[config.mk]
export PLATFORM = ihp-sg13g2
export DESIGN_NAME = axi_slave_reg_bridge
export DESIGN_NICKNAME = d
export VERILOG_FILES = /design/src/rtl/axi_slave_reg_bridge.sv
export SDC_FILE = /design/constraint.sdc
export NUM_CORES = 1
export LEC_CHECK = 0
export BUFFER_PORTS_ARGS = -buffer_cell sg13g2_buf_2
export CAP_MARGIN = 0
export CORE_MARGIN = 17
export CORE_UTILIZATION = 31
export DETAILED_ROUTE_END_ITERATION = 12
export GPL_TIMING_DRIVEN = 0
export PLACE_DENSITY_LB_ADDON = 0.25
export SYNTH_ARGS = -nofsm -noshare
export SYNTH_HDL_FRONTEND = slang
export SYNTH_SLANG_ARGS = --single-unit
[constraint.sdc]
create_clock -name clk -period 1.7 [get_ports clk]
set_input_delay 0.085 -clock clk [delete_from_list [all_inputs] [get_ports clk]]
set_output_delay 0.085 -clock clk [all_outputs]
set_load 0.02 [all_outputs]
[src/rtl/axi_slave_reg_bridge.sv]
// rtl/axi_slave_reg_bridge.sv - AXI4 slave to single-beat register bus bridge
//
// Purpose: accepts one AXI4 read or write burst at a time from the interconnect
// and replays it as single-beat request/response transfers on the register bus.
// Handles window decode, INCR/FIXED address stepping, ID echo and error merging.
//
// Ports:
//   clk, rst        - clock, synchronous active-high reset
//   axi_mosi        - AXI4 master-to-slave channels (AW, W, B-ready, AR, R-ready)
//   axi_miso        - AXI4 slave-to-master channels (AW/W/AR ready, B, R)
//   reg_req_*       - register request (valid/ready, we, offset addr, wdata, wstrb)
//   reg_rsp_*       - register response pulse with read data and error flag

package amba_axi_pkg;
  localparam int AXI_ADDR_WIDTH = 32;
  localparam int AXI_DATA_WIDTH = 32;
  localparam int AXI_ID_WIDTH   = 4;

  localparam logic [1:0] RESP_OKAY   = 2'b00;
  localparam logic [1:0] RESP_SLVERR = 2'b10;
  localparam logic [1:0] RESP_DECERR = 2'b11;

  localparam logic [1:0] BURST_FIXED = 2'b00;
  localparam logic [1:0] BURST_INCR  = 2'b01;
  localparam logic [1:0] BURST_WRAP  = 2'b10;

  typedef struct packed {
    logic [AXI_ID_WIDTH-1:0]     awid;
    logic [AXI_ADDR_WIDTH-1:0]   awaddr;
    logic [7:0]                  awlen;
    logic [2:0]                  awsize;
    logic [1:0]                  awburst;
    logic                        awvalid;
    logic [AXI_DATA_WIDTH-1:0]   wdata;
    logic [AXI_DATA_WIDTH/8-1:0] wstrb;
    logic                        wlast;
    logic                        wvalid;
    logic                        bready;
    logic [AXI_ID_WIDTH-1:0]     arid;
    logic [AXI_ADDR_WIDTH-1:0]   araddr;
    logic [7:0]                  arlen;
    logic [2:0]                  arsize;
    logic [1:0]                  arburst;
    logic                        arvalid;
    logic                        rready;
  } s_axi_mosi_t;

  typedef struct packed {
    logic                        awready;
    logic                        wready;
    logic [AXI_ID_WIDTH-1:0]     bid;
    logic [1:0]                  bresp;
    logic                        bvalid;
    logic                        arready;
    logic [AXI_ID_WIDTH-1:0]     rid;
    logic [AXI_DATA_WIDTH-1:0]   rdata;
    logic [1:0]                  rresp;
    logic                        rlast;
    logic                        rvalid;
  } s_axi_miso_t;
endpackage

module axi_slave_reg_bridge #(
  parameter logic [amba_axi_pkg::AXI_ADDR_WIDTH-1:0] BASE_ADDR = '0,
  parameter int unsigned WINDOW_SIZE    = 'h1000,
  parameter int unsigned DATA_WIDTH     = 32,
  parameter int unsigned TIMEOUT_CYCLES = 255
) (
  input  logic                                    clk,
  input  logic                                    rst,
  input  amba_axi_pkg::s_axi_mosi_t               axi_mosi,
  output amba_axi_pkg::s_axi_miso_t               axi_miso,
  output logic                                    reg_req_valid,
  input  logic                                    reg_req_ready,
  output logic                                    reg_req_we,
  output logic [amba_axi_pkg::AXI_ADDR_WIDTH-1:0] reg_req_addr,
  output logic [DATA_WIDTH-1:0]                   reg_req_wdata,
  output logic [DATA_WIDTH/8-1:0]                 reg_req_wstrb,
  input  logic                                    reg_rsp_valid,
  input  logic [DATA_WIDTH-1:0]                   reg_rsp_rdata,
  input  logic                                    reg_rsp_err
);
  import amba_axi_pkg::*;

  localparam int AW = AXI_ADDR_WIDTH;
  localparam int TW = (TIMEOUT_CYCLES < 2) ? 1 : $clog2(TIMEOUT_CYCLES + 1);

  typedef enum logic [2:0] {
    IDLE, WR_DATA, WR_REQ, WR_WAIT, WR_RESP, RD_REQ, RD_WAIT, RD_DATA
  } state_t;

  state_t                  state_q, state_d;
  logic                    prio_wr_q;
  logic [AXI_ID_WIDTH-1:0] id_q;
  logic [AW-1:0]           addr_q;
  logic [2:0]              size_q;
  logic [1:0]              burst_q;
  logic [7:0]              cnt_q;
  logic [1:0]              txn_err_q;
  logic [1:0]              resp_acc_q;
  logic                    last_q;
  logic [DATA_WIDTH-1:0]   wdata_q;
  logic [DATA_WIDTH/8-1:0] wstrb_q;
  logic [DATA_WIDTH-1:0]   rdata_q;
  logic [1:0]              rresp_q;
  logic [TW-1:0]           tcnt_q;

  logic          aw_grant, ar_grant, wready, req_valid, bvalid, rvalid;
  logic          timeout, beat_done, beat_err, w_last_beat, early_wlast;
  logic [1:0]    beat_code, beat_status;
  logic [AW-1:0] next_addr;

  // Widened by one bit so a window ending at the top of the address space
  // does not wrap.
  function automatic logic in_window(input logic [AW-1:0] a);
    logic [AW:0] lo, hi;
    lo = {1'b0, BASE_ADDR};
    hi = lo + (AW+1)'(WINDOW_SIZE);
    return ({1'b0, a} >= lo) && ({1'b0, a} < hi);
  endfunction

  function automatic logic [1:0] decode(input logic [AW-1:0] a, input logic [1:0] b);
    if (!in_window(a))     return RESP_DECERR;
    if (b == BURST_WRAP)   return RESP_SLVERR;
    return RESP_OKAY;
  endfunction

  // Encodings order as OKAY < SLVERR < DECERR, so the worst is the larger.
  function automatic logic [1:0] worst(input logic [1:0] a, input logic [1:0] b);
    return (a > b) ? a : b;
  endfunction

  // Once a beat leaves the window the sticky txn_err_q keeps later beats DECERR.
  assign beat_code   = in_window(addr_q) ? txn_err_q : RESP_DECERR;
  assign beat_err    = (beat_code != RESP_OKAY);
  assign timeout     = (tcnt_q == TW'(TIMEOUT_CYCLES));
  assign beat_done   = reg_rsp_valid || timeout;
  assign beat_status = (!reg_rsp_valid || reg_rsp_err) ? RESP_SLVERR : RESP_OKAY;
  assign w_last_beat = axi_mosi.wlast || (cnt_q == 8'd0);
  assign early_wlast = axi_mosi.wlast && (cnt_q != 8'd0);
  assign next_addr   = (burst_q == BURST_FIXED) ? addr_q : addr_q + (AW'(1) << size_q);

  always_ff @(posedge clk) begin
    if (rst) state_q <= IDLE;
    else     state_q <= state_d;
  end

  always_comb begin
    state_d   = state_q;
    aw_grant  = 1'b0;
    ar_grant  = 1'b0;
    wready    = 1'b0;
    req_valid = 1'b0;
    bvalid    = 1'b0;
    rvalid    = 1'b0;
    case (state_q)
      IDLE: begin
        // Contention is resolved by prio_wr_q; a lone request is always granted.
        if (!rst) begin
          if (axi_mosi.awvalid && (!axi_mosi.arvalid || prio_wr_q)) aw_grant = 1'b1;
          else if (axi_mosi.arvalid)                                ar_grant = 1'b1;
        end
        if (aw_grant)      state_d = WR_DATA;
        else if (ar_grant) state_d = RD_REQ;
      end
      WR_DATA: begin
        wready = 1'b1;
        if (axi_mosi.wvalid) begin
          if (!beat_err)        state_d = WR_REQ;
          else if (w_last_beat) state_d = WR_RESP;
        end
      end
      WR_REQ: begin
        req_valid = 1'b1;
        if (reg_req_ready) state_d = WR_WAIT;
      end
      WR_WAIT: begin
        if (beat_done) state_d = last_q ? WR_RESP : WR_DATA;
      end
      WR_RESP: begin
        bvalid = 1'b1;
        if (axi_mosi.bready) state_d = IDLE;
      end
      RD_REQ: begin
        // Errored beats skip the register bus and go straight to the R channel.
        if (beat_err) state_d = RD_DATA;
        else begin
          req_valid = 1'b1;
          if (reg_req_ready) state_d = RD_WAIT;
        end
      end
      RD_WAIT: begin
        if (beat_done) state_d = RD_DATA;
      end
      RD_DATA: begin
        rvalid = 1'b1;
        if (axi_mosi.rready) state_d = (cnt_q == 8'd0) ? IDLE : RD_REQ;
      end
      default: state_d = IDLE;
    endcase
  end

  always_ff @(posedge clk) begin
    if (rst) begin
      prio_wr_q  <= 1'b1;
      id_q       <= '0;
      addr_q     <= '0;
      size_q     <= '0;
      burst_q    <= '0;
      cnt_q      <= '0;
      txn_err_q  <= RESP_OKAY;
      resp_acc_q <= RESP_OKAY;
      last_q     <= 1'b0;
      wdata_q    <= '0;
      wstrb_q    <= '0;
      rdata_q    <= '0;
      rresp_q    <= RESP_OKAY;
      tcnt_q     <= '0;
    end else begin
      // Zero outside the WAIT states, so it is clear on every WAIT entry.
      if (state_q == WR_WAIT || state_q == RD_WAIT) begin
        if (!timeout) tcnt_q <= tcnt_q + TW'(1);
      end else begin
        tcnt_q <= '0;
      end

      case (state_q)
        IDLE: begin
          if (aw_grant) begin
            id_q       <= axi_mosi.awid;
            addr_q     <= axi_mosi.awaddr;
            size_q     <= axi_mosi.awsize;
            burst_q    <= axi_mosi.awburst;
            cnt_q      <= axi_mosi.awlen;
            txn_err_q  <= decode(axi_mosi.awaddr, axi_mosi.awburst);
            resp_acc_q <= RESP_OKAY;
            if (axi_mosi.arvalid) prio_wr_q <= ~prio_wr_q;
          end else if (ar_grant) begin
            id_q      <= axi_mosi.arid;
            addr_q    <= axi_mosi.araddr;
            size_q    <= axi_mosi.arsize;
            burst_q   <= axi_mosi.arburst;
            cnt_q     <= axi_mosi.arlen;
            txn_err_q <= decode(axi_mosi.araddr, axi_mosi.arburst);
            if (axi_mosi.awvalid) prio_wr_q <= ~prio_wr_q;
          end
        end
        WR_DATA: begin
          if (axi_mosi.wvalid) begin
            resp_acc_q <= worst(worst(resp_acc_q, beat_code),
                                early_wlast ? RESP_SLVERR : RESP_OKAY);
            if (beat_err) begin
              txn_err_q <= beat_code;
              if (!w_last_beat) begin
                cnt_q  <= cnt_q - 8'd1;
                addr_q <= next_addr;
              end
            end else begin
              wdata_q <= axi_mosi.wdata;
              wstrb_q <= axi_mosi.wstrb;
              last_q  <= w_last_beat;
            end
          end
        end
        WR_WAIT: begin
          if (beat_done) begin
            resp_acc_q <= worst(resp_acc_q, beat_status);
            if (!last_q) begin
              cnt_q  <= cnt_q - 8'd1;
              addr_q <= next_addr;
            end
          end
        end
        RD_REQ: begin
          if (beat_err) begin
            rdata_q   <= '0;
            rresp_q   <= beat_code;
            txn_err_q <= beat_code;
          end
        end
        RD_WAIT: begin
          if (beat_done) begin
            rdata_q <= reg_rsp_valid ? reg_rsp_rdata : '0;
            rresp_q <= beat_status;
          end
        end
        RD_DATA: begin
          if (axi_mosi.rready && cnt_q != 8'd0) begin
            cnt_q  <= cnt_q - 8'd1;
            addr_q <= next_addr;
          end
        end
        default: ;
      endcase
    end
  end

  always_comb begin
    axi_miso         = '0;
    axi_miso.awready = aw_grant;
    axi_miso.arready = ar_grant;
    axi_miso.wready  = wready;
    axi_miso.bvalid  = bvalid;
    axi_miso.bid     = id_q;
    axi_miso.bresp   = resp_acc_q;
    axi_miso.rvalid  = rvalid;
    axi_miso.rid     = id_q;
    axi_miso.rdata   = rdata_q;
    axi_miso.rresp   = rresp_q;
    axi_miso.rlast   = rvalid && (cnt_q == 8'd0);
  end

  assign reg_req_valid = req_valid;
  assign reg_req_we    = (state_q == WR_REQ);
  assign reg_req_addr  = addr_q - BASE_ADDR;
  assign reg_req_wdata = wdata_q;
  assign reg_req_wstrb = wstrb_q;

endmodule

# After elaboration in Yosys (flattened, before gate mapping)
# Index checks and enable logic that the tools add are counted.
[word_totals]
ff_bits = 136
out_inout_bits = 120
wordCells = 195
[classes]
addsub = 3
magnitude_cmp = 6
eq_ne = 28
shifts = 1
muxes = 108
n_bitwise = 3
n_reduce_logical = 31
[ops]
columns = ["operator", "n"]
rows = [
  ["$mux W32", 12],
  ["$pmux W32 S4", 1],
  ["$lt A32 B13 Y1 const B", 3],
  ["$mux W8", 8],
  ["$pmux W32 S2", 1],
  ["$mux W2", 25],
  ["$mux W3", 16],
  ["$mux W1", 37],
  ["$add A32 B32 Y32", 1],
  ["$pmux W8 S4", 1],
  ["$shl A1 B3 Y32 const A", 1],
  ["$ne A2 B2 Y1 const B", 14],
  ["$pmux W3 S8", 1],
  ["$eq A3 B3 Y1 const B", 4],
  ["$ne A3 B3 Y1 const B", 4],
  ["$pmux W2 S3", 2],
  ["$reduce_and A3 Y1", 3],
  ["$reduce_and A9 Y1", 1],
  ["$add A8 B1 Y8 const B", 1],
  ["$eq A8 B8 Y1 const B", 1],
  ["$logic_not A8 Y1", 1],
  ["$mux W4", 2],
  ["$reduce_and A8 Y1", 1],
  ["$reduce_bool A2 Y1", 4],
  ["20 further kinds", 35],
]

# Depth between registers and ports, before layout
# Gate-level depths: netlist of the first run.
[logic_depth]
depth_word = 21
depth_mapped = 13

# Least setup slack after synthesis of the first run
# OpenSTA, ideal clock, no wires.
[synth_timing]
path_type = "register to register"
from = "register addr_q[26]"
to = "register addr_q[28]"
arrival_ps = 1422
path_slack_ps = 151
stages_incl_launch_ff = 13
period_less_slack_ps = 1549
path_cell_list = "dfrbpq_1 -> buf_4 -> nor4_2 -> nand3_1 -> or3_1 -> buf_1 -> and4_1 -> buf_4 -> nand2b_1 -> buf_2 -> buf_2 -> a221oi_1 -> o21ai_1"
[synth_between]
elab_chain_len = 6
[synth_lines]
columns = ["item", "line_no", "source"]
rows = [
  ["start, declared", "95", "logic [AW-1:0] addr_q;"],
  ["start signal, assigned", "231", "addr_q <= axi_mosi.awaddr;"],
  ["start signal, assigned", "240", "addr_q <= axi_mosi.araddr;"],
  ["start signal, assigned", "256", "addr_q <= next_addr;"],
  ["$add A32 B32 Y32", "141", "assign next_addr = (burst_q == BURST_FIXED) ? addr_q : addr_q + (AW'(1) << size_q);"],
  ["$mux W32", "141", ""],
  ["$mux W32", "254", "if (!w_last_beat) begin"],
  ["$mux W32", "252", "if (beat_err) begin"],
  ["$mux W32", "249", "if (axi_mosi.wvalid) begin"],
  ["$pmux W32 S4", "227", "case (state_q)"],
]
# Parallel ways exist; a longest one is shown, timed or not. The select of a mux whose other input is x is not followed.
# A chain may end at the register's enable or synchronous reset.

# Worst setup path after layout of the first run
[layout_timing]
from = "register size_q[0]"
to = "register addr_q[29]"
[layout_between]
elab_chain_len = 7
[layout_lines]
columns = ["item", "line_no", "source"]
rows = [
  ["start, declared", "96", "logic [2:0] size_q;"],
  ["start signal, assigned", "232", "size_q <= axi_mosi.awsize;"],
  ["start signal, assigned", "241", "size_q <= axi_mosi.arsize;"],
  ["$shl A1 B3 Y32 *", "141", ""],
  ["$add A32 B32 Y32 *", "141", ""],
  ["$mux W32 *", "141", ""],
  ["$mux W32", "254", ""],
  ["$mux W32", "252", ""],
  ["$mux W32", "249", ""],
  ["$pmux W32 S4 *", "227", ""],
]
# Every way passes the cells marked *; elsewhere a longest branch is shown, timed or not. The select of a mux whose other input is x is not followed.

==> out/metrics.cfg, run 1 <==
[hold_path]
holdPathEnd=burst_q[0]
hp-start=axi_mosi[2]
min_path_cells=4
min_path_type=input port to flop

[detailed_routing]
route.detailed.drc=0
num_vias=9795
postRouteAntennaNets=0
post_drt_wl_per_cell_um=30.2
dr.pass1.iters=4
viasPerCell=5.71
drt-total-wl_mm=51.7
dr.first_iter.drc_count=594

[final_layout]
drive_above_1_share=0.290
nets=1886
area_growth_pct=57.5
layout_commonest_cell=buf_2
multi_input_comb_area_um2=7490
final_cell_count_no_fill=1715
nFillCells=2777
layout_common_cells=buf_2 (327), nand2_1 (148), tiehi (136)
seq_area_um2=6690
diodes=0

[global_routing]
grt_overflow=0
grt_use_total=0.102
antenna_found_initial=0
grt_pass1_vias=9676
grt_first_pass_wirelength_mm=74.8
grt_max_degree=17

[clock_tree]
cts_num_sinks=136
insertion_delay_ns=0.37
cts_tree=built
htree_levels=5
cts_buffers=49
clkTransAtPathRegs_ns=0.03
clock_path_buffers=3
cts_root_buf=buf_8

[run_status]
status=finished, violations left
violations=fanout limit, setup timing

[sta]
max_freq_mhz=587
setup_viol=2
post-route-period-util=1.00
hold_violations=0
slew_headroom=0.854
maxSlewViolCount=0
worst_pin_slew_ns=0.366
drv_fanout=1
rsz0062_at_grt=yes
fin_crit_ns=1.70
clock-skew-final_ns=0.0124
worst_slack_ns=-0.00498

[setup_path]
crit_fanout=8
rr_startpoint=size_q[0]
crit_path_start_kind=flop
r2r_end=addr_q[29]
cp-end-kind=flop
crit_type=flop to flop
reg2regPathDepth=11
crit_arrival_ns=1.95
cp.required_ns=1.94
r2r_slack_ns=-0.005

[die]
start_util=0.319
die_area_um2=65000
rows=57
die_h_um=255
die_w_um=255
taps=0
core_um2=47500
ios=297

[synth]
synthDominantCellAreaShare=0.440
synthesis.area_um2=15100
ys_ff_latch=136
ys_seq_area_frac=0.440
post-synth-top-area-cell=dfrbpq_1
synthCells=1022
yosysWarnings=1
synthDistinctLibCells=35
synth.area.top_cells=dfrbpq_1 (44%), nand2_1 (7.3%), a21oi_1 (6.6%)
avgSynthCellArea_um2=14.8

[pwr]
p_leak_nw=1660
p_sw_w=0.00461
switching_share=0.301
p_per_area_nw_per_um2=643
p_clk_frac=0.264
combPwrFrac=0.380
totalPowerFinal_w=0.0153
ir_worst_vdd_mv=24.9
internal-power_w=0.0107
p_seq_frac=0.356

[flow_run]
drv_cap=0

[place]
port_buffers=295
dp.cells=1511
gp_congestion=0.580
hpwl_mm=39.5

[kinds of logic (layout without fill, tap and decap cells)]
| logic type | count (synthesis) | after routing | synth area share |
|---|---|---|---|
| AOI/OAI and AO/OA | 257 | 257 | 0.171 |
| xor gates and xnor gates | 8 | 8 | 0.00767 |
| buffers and inverters | 135 | 693 | 0.0781 |
| DFF | 136 | 136 | 0.440 |
| muxes | 32 | 32 | 0.0383 |
| other | 1 | 136 | 0.000479 |
| and+or+nand+nor | 453 | 453 | 0.264 |
[layout make-up]
| class | instances | share of cell area |
|---|---|---|
| multi-input combinational | 750 | 0.314 |
| sequential | 136 | 0.280 |
| timing repair buffer | 509 | 0.241 |
| clock buffer | 49 | 0.0631 |
| buffer | 92 | 0.0497 |
| tie | 136 | 0.0414 |
| inverter | 35 | 0.00882 |
| clock inverter | 8 | 0.00183 |
[power by group through the flow]
stage | registers [W] | logic (W) | clock network (W)
finish | 0.00546 | 0.00582 | 0.00405
global route | 0.00550 | 0.00622 | 0.00430
CTS | 0.00543 | 0.00535 | 0.00412
detailed placement | 0.00545 | 0.00425 | 0
global placement | 0.00543 | 0.00406 | 0
floorplan | 0.00553 | 0.00249 | 0
[worst max-delay path, cell delays in order (launching register included)]
cell	delay [ns]
dfrbpq_1	0.18
buf_4	0.10
buf_8	0.08
nand2_2	0.05
a221oi_1	0.14
buf_2	0.11
nor3_2	0.08
or4_1	0.27
buf_2	0.12
nor4_2	0.14
a21o_1	0.15
and4_1	0.15
[Yosys cell counts]
| master | instances |
|---|---|
| dfrbpq_1 | 136 |
| a221oi_1 | 13 |
| nor2_2 | 1 |
| tiehi | 1 |
| nor4_1 | 25 |
| nand3b_1 | 6 |
| nand2_1 | 152 |
| a21o_1 | 48 |
| nor3_2 | 4 |
| o21ai_1 | 74 |
| or4_1 | 6 |
| nor3_1 | 33 |
| buf_1 | 60 |
| nor2_1 | 74 |
| buf_4 | 10 |
| a21oi_1 | 111 |
| buf_8 | 2 |
| buf_16 | 3 |
| mux2_1 | 32 |
| nand3_1 | 32 |
| a22oi_1 | 11 |
| nor2b_1 | 9 |
| or2_1 | 7 |
| nand2b_1 | 20 |
| xor2_1 | 3 |
| inv_1 | 34 |
| xnor2_1 | 5 |
| and4_1 | 8 |
| nor4_2 | 5 |
| nand4_1 | 18 |
| and3_1 | 4 |
| inv_2 | 1 |
| and2_1 | 45 |
| or3_1 | 4 |
| buf_2 | 25 |
[stage by stage]
| step | cell area, µm² | TNS, ns | setup WS (ns) | util | hold slack (ns) |
|---|---|---|---|---|---|
| final | 23900 | -0.00901 | -0.00498 | 0.503 | 0.0403 |
| after detailed placement | 19200 | -46.70 | -0.729 | 0.405 | 0.260 |
| after CTS | 23200 | -0.0218 | -0.0120 | 0.489 | 0.0147 |
| after global routing | 23900 | -1.49 | -0.0791 | 0.503 | 0.0401 |
| after global placement | 18800 | -12.63 | -0.305 | 0.396 | 0.256 |
| after floorplan | 16100 | 0 | 0.151 | - | 0.191 |
[routing by layer]
| metal | global-route usage | vias up | routed length, µm |
|---|---|---|---|
| Metal1 | - | 4887 | - |
| Metal2 | 0.254 | 4536 | 26700 |
| Metal3 | 0.160 | 372 | 22600 |
| Metal4 | 0.00259 | 0 | 2470 |
| Metal5 | 0 | - | 0 |
[how the worst max path moves through the flow]
stage,from,endpoint,slack [ns],depth (start not counted)
floorplan,addr_q[26],addr_q[28],0.15,12
global placement,addr_q[22],addr_q[12],-0.31,12
detailed placement,state_q[1],addr_q[28],-0.73,13
CTS,state_q[2],axi_miso[49],-0.01,12
global route,state_q[2],addr_q[1],-0.08,13
finish,size_q[0],addr_q[29],-0.005,11
[what timing repair did]
item	in CTS	in global routing
setup buffers	45	28
gates cloned	0	0
endpoints found under the setup margin	119	97
pin swaps	28	41
endpoints found under the hold margin	79	0
gates resized for setup	121	80
hold buffers	88	0
[registers in the layout, indices dropped and copies added, names as in the netlist]
name           count
prio_wr_q          1
last_q             1
reg_req_wdata     32
cnt_q              8
size_q             3
tcnt_q             8
txn_err_q          2
rdata_q           32
id_q               4
rresp_q            2
burst_q            2
reg_req_wstrb      4
addr_q            32
state_q            3
resp_acc_q         2
Note: power is estimated with default switching activity, not from simulation.
==> run 2: changes to the inputs <==
- CELL_PAD_IN_SITES_DETAIL_PLACEMENT: default -> 1
- CELL_PAD_IN_SITES_GLOBAL_PLACEMENT: default -> 1
- clock period: 1.7 -> 1.9 ns (I/O delays scaled with it)
==> out/metrics.cfg, run 2 (synthesis gave the netlist of run 1 again) <==
[sta]
clock-skew-final_ns=0.0208  ; +0.00839 ns
worst_pin_slew_ns=0.410  ; +0.0435 ns
slew_headroom=0.837  ; -0.0173
drv_fanout=1  ; unchanged
setup_viol=0  ; -2
fin_setup_tns_ns=0  ; +0.00901 ns
maxSlewViolCount=0  ; unchanged
timing.hold.ws_ns=0.0497  ; +0.00937 ns
rsz0062_at_grt=yes
fin_crit_ns=1.84  ; +0.138 ns
hold_violations=0  ; unchanged
post-route-period-util=0.970  ; -0.0328
max_freq_mhz=543  ; -7.5%

[final_layout]
diodes=0  ; unchanged
drive_above_1_share=0.271  ; -0.0186
nets=1860  ; -1.4%
layout_commonest_cell=buf_2
area_growth_pct=52.0
seq_area_um2=6670  ; -0.30%
final_cell_count_no_fill=1689  ; -1.5%
multi_input_comb_area_um2=7440  ; -0.77%
layout_common_cells=buf_2 (336), nand2_1 (150), tiehi (136)
fin_util=0.485  ; -0.0174
nFillCells=3358  ; +21%

[detailed_routing]
postRouteAntennaNets=0  ; unchanged
dr_wl_metal3_mm=23.5  ; +3.9%
dr_wl_metal4_mm=1.94  ; -21%
route.detailed.drc=0  ; unchanged
metal2_length_mm=29.0  ; +8.6%
dr.first_iter.drc_count=498  ; -16%
post_drt_wl_per_cell_um=32.2  ; +6.8%
viasPerCell=5.65  ; -1.1%
drt-total-wl_mm=54.4  ; +5.1%
dr.pass1.iters=4  ; unchanged
num_vias=9537  ; -2.6%

[clock_tree]
htree_levels=5  ; unchanged
insertion_delay_ns=0.38  ; about the same
cts_num_sinks=136  ; unchanged
clock_path_buffers=3  ; unchanged
cts_buffers=49  ; unchanged
cts_tree=built
clkTransAtPathRegs_ns=0.03  ; about the same
cts_root_buf=buf_8

[die]
die_area_um2=65000  ; unchanged
start_util=0.319  ; unchanged
die_h_um=255  ; unchanged
rows=57  ; unchanged
die_w_um=255  ; unchanged
core_um2=47500  ; unchanged
taps=0  ; unchanged
ios=297  ; unchanged

[place]
port_buffers=295  ; unchanged
gp_congestion=0.558  ; -3.7%
dp.cells=1511  ; unchanged
hpwl_mm=41.4  ; +4.8%

[global_routing]
grt_use_total=0.106  ; +0.00404
antenna_found_initial=0  ; unchanged
grt_pass1_vias=9928  ; +2.6%
use_metal4=0.00438  ; +0.00179
grt_first_pass_wirelength_mm=77.5  ; +3.6%
use_metal3=0.165  ; +0.00523
grt_max_degree=17  ; unchanged
busiest_layer=Metal2
grt_overflow=0  ; unchanged
grt_use_metal2=0.264  ; +0.00983

[pwr]
ir_worst_vdd_mv=18.1  ; -27%
p_leak_nw=1530  ; -8.0%
totalPowerFinal_w=0.0132  ; -14%
p_per_area_nw_per_um2=575  ; -10%

[setup_path]
crit_type=flop to flop
crit_fanout=8  ; unchanged
crit_arrival_ns=2.10  ; +0.15 ns
cp-end-kind=flop
crit_path_start_kind=flop
cp.required_ns=2.15  ; +0.21 ns

[run_status]
status=finished, violations left
violations=fanout limit

[flow_run]
drv_cap=0  ; unchanged

[hold_path]
min_path_type=input port to flop

-- run 2: layer usage --
layer | up-vias | part of all wire
Metal5 | - | 0.00040
Metal4 | 2 | 0.036
Metal3 | 214 | 0.43
Metal2 | 4491 | 0.53
Metal1 | 4830 | -
-- run 2: report_power, final --
part,switching (W),internal (W)
registers,0.000304,0.00454
logic,0.00266,0.00205
clock network,0.00118,0.00251
total,0.00414,0.00910
-- run 2: worst max-delay path: stages, from the launching register on --
cell and delay (ns):
dfrbpq_1 0.19, buf_8 0.09, nor4_2 0.24, nand2_2 0.14, nor4_2 0.25, nor2_2 0.10
o21ai_1 0.15, and2_1 0.14, buf_8 0.10, buf_16 0.07, buf_2 0.11, a21o_1 0.14
-- run 2: area by class of cell --
cell class / count / area share
Multi-Input combinational cell: 750 / 0.323
Inverter: 35 / 0.00890
Buffer: 97 / 0.0457
Sequential cell: 136 / 0.289
Clock inverter: 8 / 0.00189
Tie cell: 136 / 0.0429
Clock buffer: 49 / 0.0653
Timing Repair Buffer: 478 / 0.223
-- run 2: path summary, 6_finish.rpt --
check | from | end | slack (ns) | depth (start not counted)
max reg2reg | addr_q[14] | rdata_q[0] | 0.06 | 11
min | axi_mosi[21] | addr_q[6] | 0.05 | 5
max | addr_q[14] | rdata_q[0] | 0.06 | 11
min reg2reg | reg_req_wdata[12] | reg_req_wdata[12] | 0.29 | 2
-- run 2: timing repair --
action,in CTS,in global routing
setup endpoints to repair,119,93
pin swaps,13,23
gates resized for setup,56,49
endpoints found under the hold margin,79,2
hold buffers,87,2
setup buffers,12,23
-- run 2: per-stage QoR --
step,setup slack (ns),cell area (µm²)
floorplan,0.351,16100
global placement,-0.247,18800
detailed placement,-0.624,19200
CTS,0.00278,22500
global route,-0.0548,23000
finish,0.0567,23000
==> run 3: changes to the inputs <==
- CELL_PAD_IN_SITES_DETAIL_PLACEMENT: 1 -> 0
==> out/metrics.cfg, run 3 (synthesis gave the netlist of run 1 again) <==
[run_status]
status=finished, violations left
violations=fanout limit

[sta]
fin_crit_ns=1.80  ; -0.0477 ns
rsz0062_at_grt=yes
timing.hold.ws_ns=0.0313  ; -0.0184 ns
post-route-period-util=0.945  ; -0.0251
setup_viol=0  ; unchanged
drv_fanout=1  ; unchanged
hold_violations=0  ; unchanged
worst_pin_slew_ns=0.388  ; -0.0220 ns
max_freq_mhz=557  ; +2.7%
worst_slack_ns=0.104  ; +0.0477 ns
maxSlewViolCount=0  ; unchanged
slew_headroom=0.845  ; +0.00878
clock-skew-final_ns=0.0117  ; -0.00914 ns

[setup_path]
cp.required_ns=2.13  ; -0.02 ns
r2r_slack_ns=0.10  ; +0.05 ns
critical_path.max_stage_delay_ns=0.20  ; -0.05 ns
slowest_stage=dfrbpq_2
crit_fanout=8  ; unchanged
reg2regPathDepth=11  ; unchanged
r2r_end=addr_q[1]
rr_startpoint=state_q[1]
crit_type=flop to flop
cp-end-kind=flop
crit_arrival_ns=2.02  ; -0.08 ns
cp_common_cell=buf_2
crit_path_start_kind=flop
cp_cell_sequence=inv_1 -> nand2_2 -> nand2_1 -> buf_2 -> buf_2 -> buf_1 -> buf_4 -> buf_1 -> buf_2 -> o21ai_1 -> a221oi_1

[global_routing]
grt_use_total=0.0986  ; -0.00718
grt_overflow=0  ; unchanged
grt_first_pass_wirelength_mm=72.3  ; -6.7%
antenna_found_initial=0  ; unchanged
grt_pass1_vias=9639  ; -2.9%
grt_max_degree=17  ; unchanged

[detailed_routing]
num_vias=9398  ; -1.5%
route.detailed.drc=0  ; unchanged
postRouteAntennaNets=0  ; unchanged
dr.first_iter.drc_count=463  ; -7.0%
dr.pass1.iters=5  ; +1
viasPerCell=5.59  ; -0.93%
post_drt_wl_per_cell_um=29.7  ; -7.7%
drt-total-wl_mm=49.9  ; -8.2%

[clock_tree]
insertion_delay_ns=0.37  ; about the same
clkTransAtPathRegs_ns=0.03  ; about the same
cts_tree=built
cts_num_sinks=136  ; unchanged
cts_buffers=49  ; unchanged
htree_levels=5  ; unchanged
cts_root_buf=buf_8
clock_path_buffers=3  ; unchanged

[final_layout]
area_growth_pct=51.3
drive_above_1_share=0.269  ; -0.00212
diodes=0  ; unchanged
layout_commonest_cell=buf_2
layout_common_cells=buf_2 (336), nand2_1 (149), tiehi (136)
fin_area_um2=22900  ; -0.50%
nets=1851  ; -0.48%
nFillCells=2886  ; -14%

[die]
ios=297  ; unchanged
taps=0  ; unchanged
die_area_um2=65000  ; unchanged
start_util=0.319  ; unchanged
die_w_um=255  ; unchanged
rows=57  ; unchanged
core_um2=47500  ; unchanged
die_h_um=255  ; unchanged

[pwr]
ir_worst_vdd_mv=9.18  ; -49%
p_per_area_nw_per_um2=570  ; -0.94%
p_leak_nw=1680  ; +10%

[hold_path]
holdPathEnd=burst_q[1]
min_path_cells=4  ; -1
min_path_type=input port to flop
hp-start=axi_mosi[3]

[place]
hpwl_mm=39.1  ; -5.6%
port_buffers=295  ; unchanged
place_area_um2=19200  ; unchanged
gp_congestion=0.558  ; unchanged
pre_cts_slack_ns=-0.571  ; +0.0533 ns

[flow_run]
drv_cap=0  ; unchanged

-- run 3: critical path, delay by kind of cell (launching register included) --
family / cells / cell delay [ns]
compound gates: 2 / 0.24
simple gates: 2 / 0.18
buf+inv: 7 / 1.03
flops: 1 / 0.20
-- run 3: repair_timing --
item,4_1_cts,5_1_grt
gates resized for setup,52,43
hold endpoints to repair,79,0
pin swaps,10,20
setup endpoints to repair,117,94
setup buffers,12,14
hold buffers,88,0
-- run 3: routing by layer --
metal | wire [µm] | vias up | track usage
Metal1 | - | 4814 | -
Metal2 | 25400 | 4353 | 0.233
Metal3 | 22700 | 222 | 0.164
Metal4 | 1740 | 9 | 0.00432
Metal5 | 59 | - | 0
-- run 3: how the worst max path moves through the flow --
stage	from	endpoint	slack, ns	depth (start not counted)
finish	state_q[1]	addr_q[1]	0.10	11
global route	size_q[0]	addr_q[17]	-0.02	12
CTS	state_q[2]	addr_q[28]	-0.04	14
detailed placement	state_q[1]	size_q[0]	-0.57	14
global placement	addr_q[14]	addr_q[26]	-0.25	12
floorplan	addr_q[26]	addr_q[28]	0.35	12
-- run 3: power breakdown --
| part | internal (W) | switching (W) | total [W] |
|---|---|---|---|
| logic | 0.00200 | 0.00257 | 0.00457 |
| registers | 0.00454 | 0.000292 | 0.00483 |
| clock network | 0.00251 | 0.00114 | 0.00365 |
-- run 3: per-stage QoR --
step / total power, W / std cells / TNS (ns) / utilization
5_1_grt: 0.0137 / 1680 / -0.0204 / 0.483
3_3_place_gp: 0.00854 / 1452 / -14.05 / 0.396
3_5_place_dp: 0.00872 / 1511 / -38.61 / 0.405
2_1_floorplan: 0.00717 / 1157 / 0 / -
6_report: 0.0131 / 1680 / 0 / 0.483
4_1_cts: 0.0129 / 1667 / -0.145 / 0.475
-- run 3: layout make-up --
class | count | area (µm²) | share of cell area
Timing Repair Buffer | 468 | 5010 | 0.219
Multi-Input combinational cell | 750 | 7420 | 0.324
Sequential cell | 136 | 6660 | 0.291
Tie cell | 136 | 987 | 0.0431
Buffer | 98 | 1080 | 0.0470
Clock inverter | 8 | 43.5 | 0.00190
Inverter | 35 | 203 | 0.00887
Clock buffer | 49 | 1500 | 0.0657
